$ cat src/rtl/decode_stage.sv
// Decode stage: register file with write-through bypass, immediate generation,
// main control decode, load-use hazard detection and the ID/EX pipeline register.
module decode_stage #(
  parameter int unsigned XLEN = 32,
  parameter int unsigned NREG = 32
) (
  input  logic            clk,
  input  logic            reset,
  input  logic [31:0]     ifidINST,
  input  logic [XLEN-1:0] ifidPc,
  input  logic            flush,
  input  logic            wbWrite,
  input  logic [4:0]      wbRd,
  input  logic [XLEN-1:0] wbData,
  output logic            pcStall,
  output logic            ifidStall,
  output logic [XLEN-1:0] idexPc,
  output logic [XLEN-1:0] idexRs1Data,
  output logic [XLEN-1:0] idexRs2Data,
  output logic [XLEN-1:0] idexImm,
  output logic [4:0]      idexRs1,
  output logic [4:0]      idexRs2,
  output logic [4:0]      idexRd,
  output logic [2:0]      idexFunct3,
  output logic            idexFunct7b5,
  output logic            idexRegWrite,
  output logic            idexMemRead,
  output logic            idexMemWrite,
  output logic            idexMemToReg,
  output logic            idexBranch,
  output logic            idexJump,
  output logic            idexAluSrc,
  output logic [1:0]      idexAluOp
);

  localparam logic [6:0] OpR     = 7'b0110011;
  localparam logic [6:0] OpIAlu  = 7'b0010011;
  localparam logic [6:0] OpLoad  = 7'b0000011;
  localparam logic [6:0] OpStore = 7'b0100011;
  localparam logic [6:0] OpBr    = 7'b1100011;
  localparam logic [6:0] OpLui   = 7'b0110111;
  localparam logic [6:0] OpJal   = 7'b1101111;

  logic [XLEN-1:0] rf [NREG];

  logic [6:0]      opcode;
  logic [4:0]      rs1_idx, rs2_idx, rd_idx;
  logic            uses_rs1, uses_rs2;
  logic            reg_write, mem_read, mem_write, mem_to_reg, branch, jump, alu_src;
  logic [1:0]      alu_op;
  logic [31:0]     imm32;
  logic [XLEN-1:0] imm;
  logic [XLEN-1:0] rs1_data, rs2_data;
  logic            hit_rs1, hit_rs2, load_use, bubble;

  assign opcode  = ifidINST[6:0];
  assign rs2_idx = ifidINST[24:20];
  assign rd_idx  = ifidINST[11:7];
  assign imm     = XLEN'(signed'(imm32));

  // Main control and immediate decode; unknown opcodes decode to a bubble.
  always_comb begin
    reg_write  = 1'b0;
    mem_read   = 1'b0;
    mem_write  = 1'b0;
    mem_to_reg = 1'b0;
    branch     = 1'b0;
    jump       = 1'b0;
    alu_src    = 1'b0;
    alu_op     = 2'b00;
    imm32      = '0;
    uses_rs1   = 1'b0;
    uses_rs2   = 1'b0;
    rs1_idx    = ifidINST[19:15];
    case (opcode)
      OpR: begin
        reg_write = 1'b1;
        alu_op    = 2'b10;
        uses_rs1  = 1'b1;
        uses_rs2  = 1'b1;
      end
      OpIAlu: begin
        reg_write = 1'b1;
        alu_src   = 1'b1;
        alu_op    = 2'b11;
        imm32     = {{20{ifidINST[31]}}, ifidINST[31:20]};
        uses_rs1  = 1'b1;
      end
      OpLoad: begin
        reg_write  = 1'b1;
        mem_read   = 1'b1;
        mem_to_reg = 1'b1;
        alu_src    = 1'b1;
        imm32      = {{20{ifidINST[31]}}, ifidINST[31:20]};
        uses_rs1   = 1'b1;
      end
      OpStore: begin
        mem_write = 1'b1;
        alu_src   = 1'b1;
        imm32     = {{20{ifidINST[31]}}, ifidINST[31:25], ifidINST[11:7]};
        uses_rs1  = 1'b1;
        uses_rs2  = 1'b1;
      end
      OpBr: begin
        branch   = 1'b1;
        alu_op   = 2'b01;
        imm32    = {{19{ifidINST[31]}}, ifidINST[31], ifidINST[7], ifidINST[30:25],
                    ifidINST[11:8], 1'b0};
        uses_rs1 = 1'b1;
        uses_rs2 = 1'b1;
      end
      OpLui: begin
        reg_write = 1'b1;
        alu_src   = 1'b1;
        imm32     = {ifidINST[31:12], 12'b0};
        // LUI has no source register; force x0 so the operand reads as zero.
        rs1_idx   = 5'd0;
      end
      OpJal: begin
        jump      = 1'b1;
        reg_write = 1'b1;
        imm32     = {{11{ifidINST[31]}}, ifidINST[31], ifidINST[19:12], ifidINST[20],
                     ifidINST[30:21], 1'b0};
      end
      default: ;
    endcase
  end

  // Register file reads with write-through bypass; x0 always reads zero.
  always_comb begin
    rs1_data = '0;
    rs2_data = '0;
    if (rs1_idx != 5'd0) begin
      rs1_data = (wbWrite && wbRd == rs1_idx) ? wbData : rf[rs1_idx];
    end
    if (rs2_idx != 5'd0) begin
      rs2_data = (wbWrite && wbRd == rs2_idx) ? wbData : rf[rs2_idx];
    end
  end

  // Load-use detection against the load currently in ID/EX; flush wins over stall.
  always_comb begin
    hit_rs1   = uses_rs1 && (idexRd == rs1_idx);
    hit_rs2   = uses_rs2 && (idexRd == rs2_idx);
    load_use  = idexMemRead && (idexRd != 5'd0) && (hit_rs1 || hit_rs2);
    pcStall   = load_use && !flush;
    ifidStall = load_use && !flush;
    bubble    = flush || load_use;
  end

  // Register file write port from write-back; x0 is never written.
  always_ff @(posedge clk or posedge reset) begin
    if (reset) begin
      for (int i = 0; i < int'(NREG); i++) rf[i] <= '0;
    end else if (wbWrite && wbRd != 5'd0) begin
      rf[wbRd] <= wbData;
    end
  end

  // ID/EX pipeline register; a bubble zeroes control but still latches data fields.
  always_ff @(posedge clk or posedge reset) begin
    if (reset) begin
      idexPc       <= '0;
      idexRs1Data  <= '0;
      idexRs2Data  <= '0;
      idexImm      <= '0;
      idexRs1      <= '0;
      idexRs2      <= '0;
      idexRd       <= '0;
      idexFunct3   <= '0;
      idexFunct7b5 <= 1'b0;
      idexRegWrite <= 1'b0;
      idexMemRead  <= 1'b0;
      idexMemWrite <= 1'b0;
      idexMemToReg <= 1'b0;
      idexBranch   <= 1'b0;
      idexJump     <= 1'b0;
      idexAluSrc   <= 1'b0;
      idexAluOp    <= 2'b00;
    end else begin
      idexPc       <= ifidPc;
      idexRs1Data  <= rs1_data;
      idexRs2Data  <= rs2_data;
      idexImm      <= imm;
      idexRs1      <= rs1_idx;
      idexRs2      <= rs2_idx;
      idexRd       <= rd_idx;
      idexFunct3   <= ifidINST[14:12];
      idexFunct7b5 <= ifidINST[30];
      idexRegWrite <= reg_write  && !bubble;
      idexMemRead  <= mem_read   && !bubble;
      idexMemWrite <= mem_write  && !bubble;
      idexMemToReg <= mem_to_reg && !bubble;
      idexBranch   <= branch     && !bubble;
      idexJump     <= jump       && !bubble;
      idexAluSrc   <= alu_src    && !bubble;
      idexAluOp    <= bubble ? 2'b00 : alu_op;
    end
  end

endmodule
$ cat config.mk
export PLATFORM = asap7
export DESIGN_NAME = decode_stage
export DESIGN_NICKNAME = d
export VERILOG_FILES = /design/src/rtl/decode_stage.sv
export SDC_FILE = /design/constraint.sdc
export NUM_CORES = 2
export LEC_CHECK = 0
export ABC_AREA = 0
export ABC_CLOCK_PERIOD_IN_PS = 3060
export BUFFER_PORTS_ARGS = -buffer_cell BUFx4_ASAP7_75t_R
export CAP_MARGIN = 20
export CORE_UTILIZATION = 31
export CORNER = BC
export DETAILED_ROUTE_END_ITERATION = 8
export GPL_ROUTABILITY_DRIVEN = 0
export SYNTH_ARGS = -nofsm -noshare
export SYNTH_HDL_FRONTEND = slang
export SYNTH_SLANG_ARGS = --single-unit
$ cat constraint.sdc
# times in ps, capacitances in fF
create_clock -name clk -period 3060 [get_ports clk]
set_clock_uncertainty 20 [all_clocks]
set_input_delay 918 -clock clk [delete_from_list [all_inputs] [get_ports clk]]
set_output_delay 918 -clock clk [all_outputs]
set_load 10 [all_outputs]
; ---- Word level (Yosys, flattened, before mapping)
; Index checks and enable logic that the tools add are counted.
[totals]
out_inout_bits = 158
ff_bits = 1179
inputBits = 105
[classes]
n_bitwise = 3
reduce_logical = 28
mux = 25
order_cmp = 4
n_eq_ne = 11
[op_table]
columns = cell, n
row1 = $bwmux 1024, 1
row2 = $bmux 32 s5, 2
row3 = $mux 32, 9
row4 = $demux 32 s5, 1
row5 = $pmux 32 s5, 1
row6 = $eq 7x6->1 const B, 3
row7 = $eq 5x5->1, 4
row8 = $reduce_bool 5->1, 4
row9 = $ge 6x6->1 const B, 3
row10 = $not 5->6, 3
row11 = $logic_and 1x1->1, 15
row12 = $eq 7x7->1 const B, 2
row13 = $reduce_or 5->1, 2
row14 = $mux 1, 8
row15 = $eq 7x2->1 const B, 1
row16 = $eq 7x5->1 const B, 1
row17 = $lt 6x1->1 const B, 1
row18 = $pmux 2 s3, 1
row19 = $mux 5, 1
row20 = $reduce_or 4->1, 1
row21 = $reduce_or 3->1, 1
row22 = $logic_not 1->1, 2
row23 = $logic_or 1x1->1, 2
row24 = $mux 2, 1
row25 = $reduce_or 2->1, 1

; ---- Logic depth before layout (Yosys ltp)
[depth]
word_depth = 9
ltp_mapped = 11

; ---- Least setup slack after synthesis
; Ideal clock, no wire load.
[synth_path]
path_kind = in2out
from = input ifidINST[20]
to = output pcStall
slack_ps = 965.9
arrival_time_ps = 1156.1
path_stages = 9
path_cell_list = BUFx2 > BUFx2 > BUFx2 > BUFx2 > XOR2x2 > OA211x2 > AO33x2 > AND3x1 > BUFx2
[synth_via]
elab_chain_cells = 5
[synth_lines]
columns = element, line_no
row1 = from (decl), 9  ; input logic [31:0] ifidINST,
row2 = $eq 5x5->1, 144  ; hit_rs2 = uses_rs2 && (idexRd == rs2_idx);
row3 = $logic_and 1x1->1, 144
row4 = $logic_or 1x1->1, 145  ; load_use = idexMemRead && (idexRd != 5'd0) && (hit_rs1 || hit_rs2);
row5 = $logic_and 1x1->1, 145
row6 = $logic_and 1x1->1, --
row7 = to (decl), 15  ; output logic pcStall,
; Every way passes these cells.

; ---- Worst setup path in the final report
[layout_path]
from = input ifidINST[4]
to = output ifidStall
[layout_via]
elab_chain_cells = 7
elab_cells_between_ends = 17
cone_classes = eq/ne: 7 / mux: 3 / reduce/logical: 7
[layout_lines]
columns = element, line_no
row1 = $eq 7x6->1 (tied with other cells), 75  ; case (opcode)
row2 = $mux 5 (tied with other cells), 75
row3 = $eq 5x5->1 or $mux 1 (tied branches), "143, 75"
row4 = $logic_and 1x1->1 (on tied branches), "143, 144"
row5 = $logic_or 1x1->1 (*), 145
row6 = $logic_and 1x1->1 (*), 145
row7 = $logic_and 1x1->1 (*), 147  ; ifidStall = load_use && !flush;
row8 = to (decl), 16  ; output logic ifidStall,
; Every way passes the cells marked *; elsewhere a longest branch is shown, timed or not.

==> out/results.txt <==
Endpoints failing setup: 0
Drt via density: 9.365
WL/cell: 4.133 um
Crit-path max FO: 32
Clock latency on the worst-skew pair: 95 ps
PwrDens: 1701 nW/um2
FMAX: 0.4381 GHz
# Post-CTS Setup Buffers: 0
Largest net degree at the start of global routing: 124
Cell family contributing the most delay on the critical path: simple AND/OR/NAND/NOR gates
Pleak: 568.2 nW
Die Y: 59.46 um
CTS tree: done
Final nets: 8394
Min cycle time layout: 2283 ps
Slew Limit Fails: 50
Routed Antenna Nets: 0
Core Util, Final: 33.91%
Synth top area share: 42.48%
Rel. slew slack: -10.73%
Worst reg2reg startpoint: idexRd[2]
DP HPWL: 20170 um
R2R Setup Slk: 2808 ps
Rows: 212
DRC viols: 0
Initial Util: 31.15%
Top FF cell, synth: DFFASRHQNx1
Crit path top cell by count: BUFx4
Die ar.: 3536 um2
Worst Reg-to-Reg Cells: 7
H-tree depth: 3
Mapped cell area: 1024 um2
Final WL: 37110 um
Die W: 59.46 um
P&R area growth vs syn: 8.865%
Status: complete, but fails checks
RR Endpoint: idexMemToReg
Ranking of synthesized cells by area: DFFASRHQNx1 42%, OA21x2 11%, NAND2x1 8.3%
TritonCTS Buffers: 73
First-pass GRT wire length: 50520 um
# Max-Cap Violations: 0
Clock slew at reported path FFs: 13 ps
Vias post-DR: 84.09k
CP startpoint: ifidINST[4]
Seq/Total Area, Yosys: 42.48%
# clock sinks: 1147
Clock root cell: BUFx16f
ANT cells: 0
Slew @ Worst Pin: 354.3 ps
Post-Synthesis Cells: 7480
Grt total ovfl: 0
CP Depth: 9
Vias in the first global route: 69.17k
Crit path max-delay cell type: INVx2
Final hold violation count: 0
Failing checks: max-slew violations
RSZ-0062 raised after global routing: false
Total GRT Usage: 12.04%
Peak supply drop: 667.7 uV
Input/output buffers: 262
Critical path endpoint category: primary output
CP Launch Type: primary input
Slowest Stage Delay on Critical Path: 85 ps
Post-route insts no fill: 8979
Io pins: 263
Hold Crit Class: flip-flop to flip-flop
Cell variety after synth: 42
Final period util: 74.59%
Top cell type by total area after synthesis: DFFASRHQNx1
DR pass1 iterations: 7
Worst Path Buf+Inv: 3
WS Path Type: primary input to primary output
PostCTS Resize Cnt: 0
CP required: 2122 ps
Worst Setup EP: ifidStall
Flops & latches, synth: 1147
DP Cell Count: 8848
Min Hold Slack: 29.58 ps
Critical-path cell list: BUFx4, NAND2x1, OR5x2, NAND2x2, INVx2, OA222x2, AO33x2, AND3x1, BUFx4
Syn. warnings: 1
Clock buffer depth: 4
Core area: 3286 um2
Total Power: 1.896 mW
Synthesized area per cell: 0.1368 um2
Starting DRC count in detailed routing: 2394
Layout cell share with drive strength beyond 1: 31.66%
Post-route setup TNS: 0 ps
FFs w/ async S/R, synth: 100.0%
CP Data Arrival Time: 1345 ps
Cts hold-fix bufs: 0
-- through the flow --
stage          worst slack, ps  area, um2
2_1_floorplan            965.9       1074
3_3_place_gp             788.3       1075
3_5_place_dp             784.3       1075
4_1_cts                  783.7       1113
5_1_grt                  768.8       1114
6_report                 777.5       1114
-- worst reg2reg max path: stages (launching register included) --
cell and delay (ps):
DFFASRHQNx1 54, XOR2x2 27, AND3x1 13, AO21x1 15, AO32x1 23, AO33x2 34
NAND2x2 17, AND5x2 31
-- power by group --
part | leakage (nW) | total [mW] | switching (mW) | internal [mW]
Sequential | 140 | 0.748 | 0.0945 | 0.654
Clock | 37.7 | 0.572 | 0.228 | 0.344
Combinational | 390 | 0.576 | 0.267 | 0.308
-- synthesized netlist by cell type, types with 35 or more instances --
cell	instances
AO221x1	256
OR3x1	201
BUFx2	772
DFFASRHQNx1	1147
OR2x2	121
AO21x1	843
OAI21x1	130
AO32x1	39
OAI22x1	40
OA211x2	484
NAND2x1	972
AOI21x1	65
AND3x1	86
AOI22x1	78
OA21x2	1102
AND2x2	338
INVx1	583
AO22x1	35
-- cell families (layout without fill, tap and decap cells) --
kind of cell | after synthesis | in the layout | synth area share, %
other cells | 1 | 1147 | 0.004273
buf+inv | 1384 | 1099 | 8.256
xor+xnor | 11 | 11 | 0.1724
simple gates | 1801 | 1801 | 15.70
compound gates | 3136 | 3136 | 33.39
flops | 1147 | 1147 | 42.48
-- cell usage in the layout, fill, tap and decap left out, types with 29 or more instances in the layout --
cell,instances
AO221x1,256
OAI21x1,130
OAI22x1,40
INVx1,575
BUFx24,64
BUFx4,260
OR3x1,201
AOI21x1,65
NAND2x1,946
TIEHIx1,1147
BUFx3,91
AO21x1,843
AOI221x1,30
AO22x1,35
OR2x2,121
AOI22x1,78
AO32x1,39
NOR2x1,29
BUFx6f,30
AND2x2,338
DFFASRHQNx1,1147
OA211x2,484
NAND2x2,29
AND3x1,78
NAND3x1,32
OA21x2,1102
-- flip-flops by register name, indices dropped and copies added, names as in the netlist, 2 cells and up --
name         cells
idexRs1Data     32
idexRs2Data     32
idexAluOp        2
idexPc          32
idexFunct3       3
idexRd           5
rf             992
idexRs1          5
idexImm         32
idexRs2          5
-- worst min path at each step --
stage	from	endpoint	cells past startpoint	slack, ps
4_1_cts	rf[926]	rf[926]	2	30
2_1_floorplan	rf[926]	rf[926]	2	27
6_report	rf[970]	rf[970]	2	30
5_1_grt	rf[990]	rf[990]	2	31
3_5_place_dp	rf[926]	rf[926]	2	28
3_3_place_gp	rf[990]	rf[990]	2	29
-- area by class of cell --
cell class / count / area [um2]
fill: 14900 / 2171
multi-input combinational: 4948 / 506.3
sequential: 1147 / 434.8
tie: 1147 / 50.17
timing repair buffer: 386 / 40.39
clock buffer: 99 / 34.82
inverter: 586 / 25.92
tap: 638 / 18.60
clock inverter: 28 / 3.324
-- per-layer routing --
layer / wire length (um) / track usage [%] / vias up
M3: 17190 / 23.53 / 8752
M2: 12220 / 27.84 / 48240
M4: 6763 / 5.776 / 668
M6: 17 / 0 / 2
M1: - / - / 26400
M7: 3 / 0 / -
M5: 925 / 2.004 / 26
(Power assumes the default switching activity.)
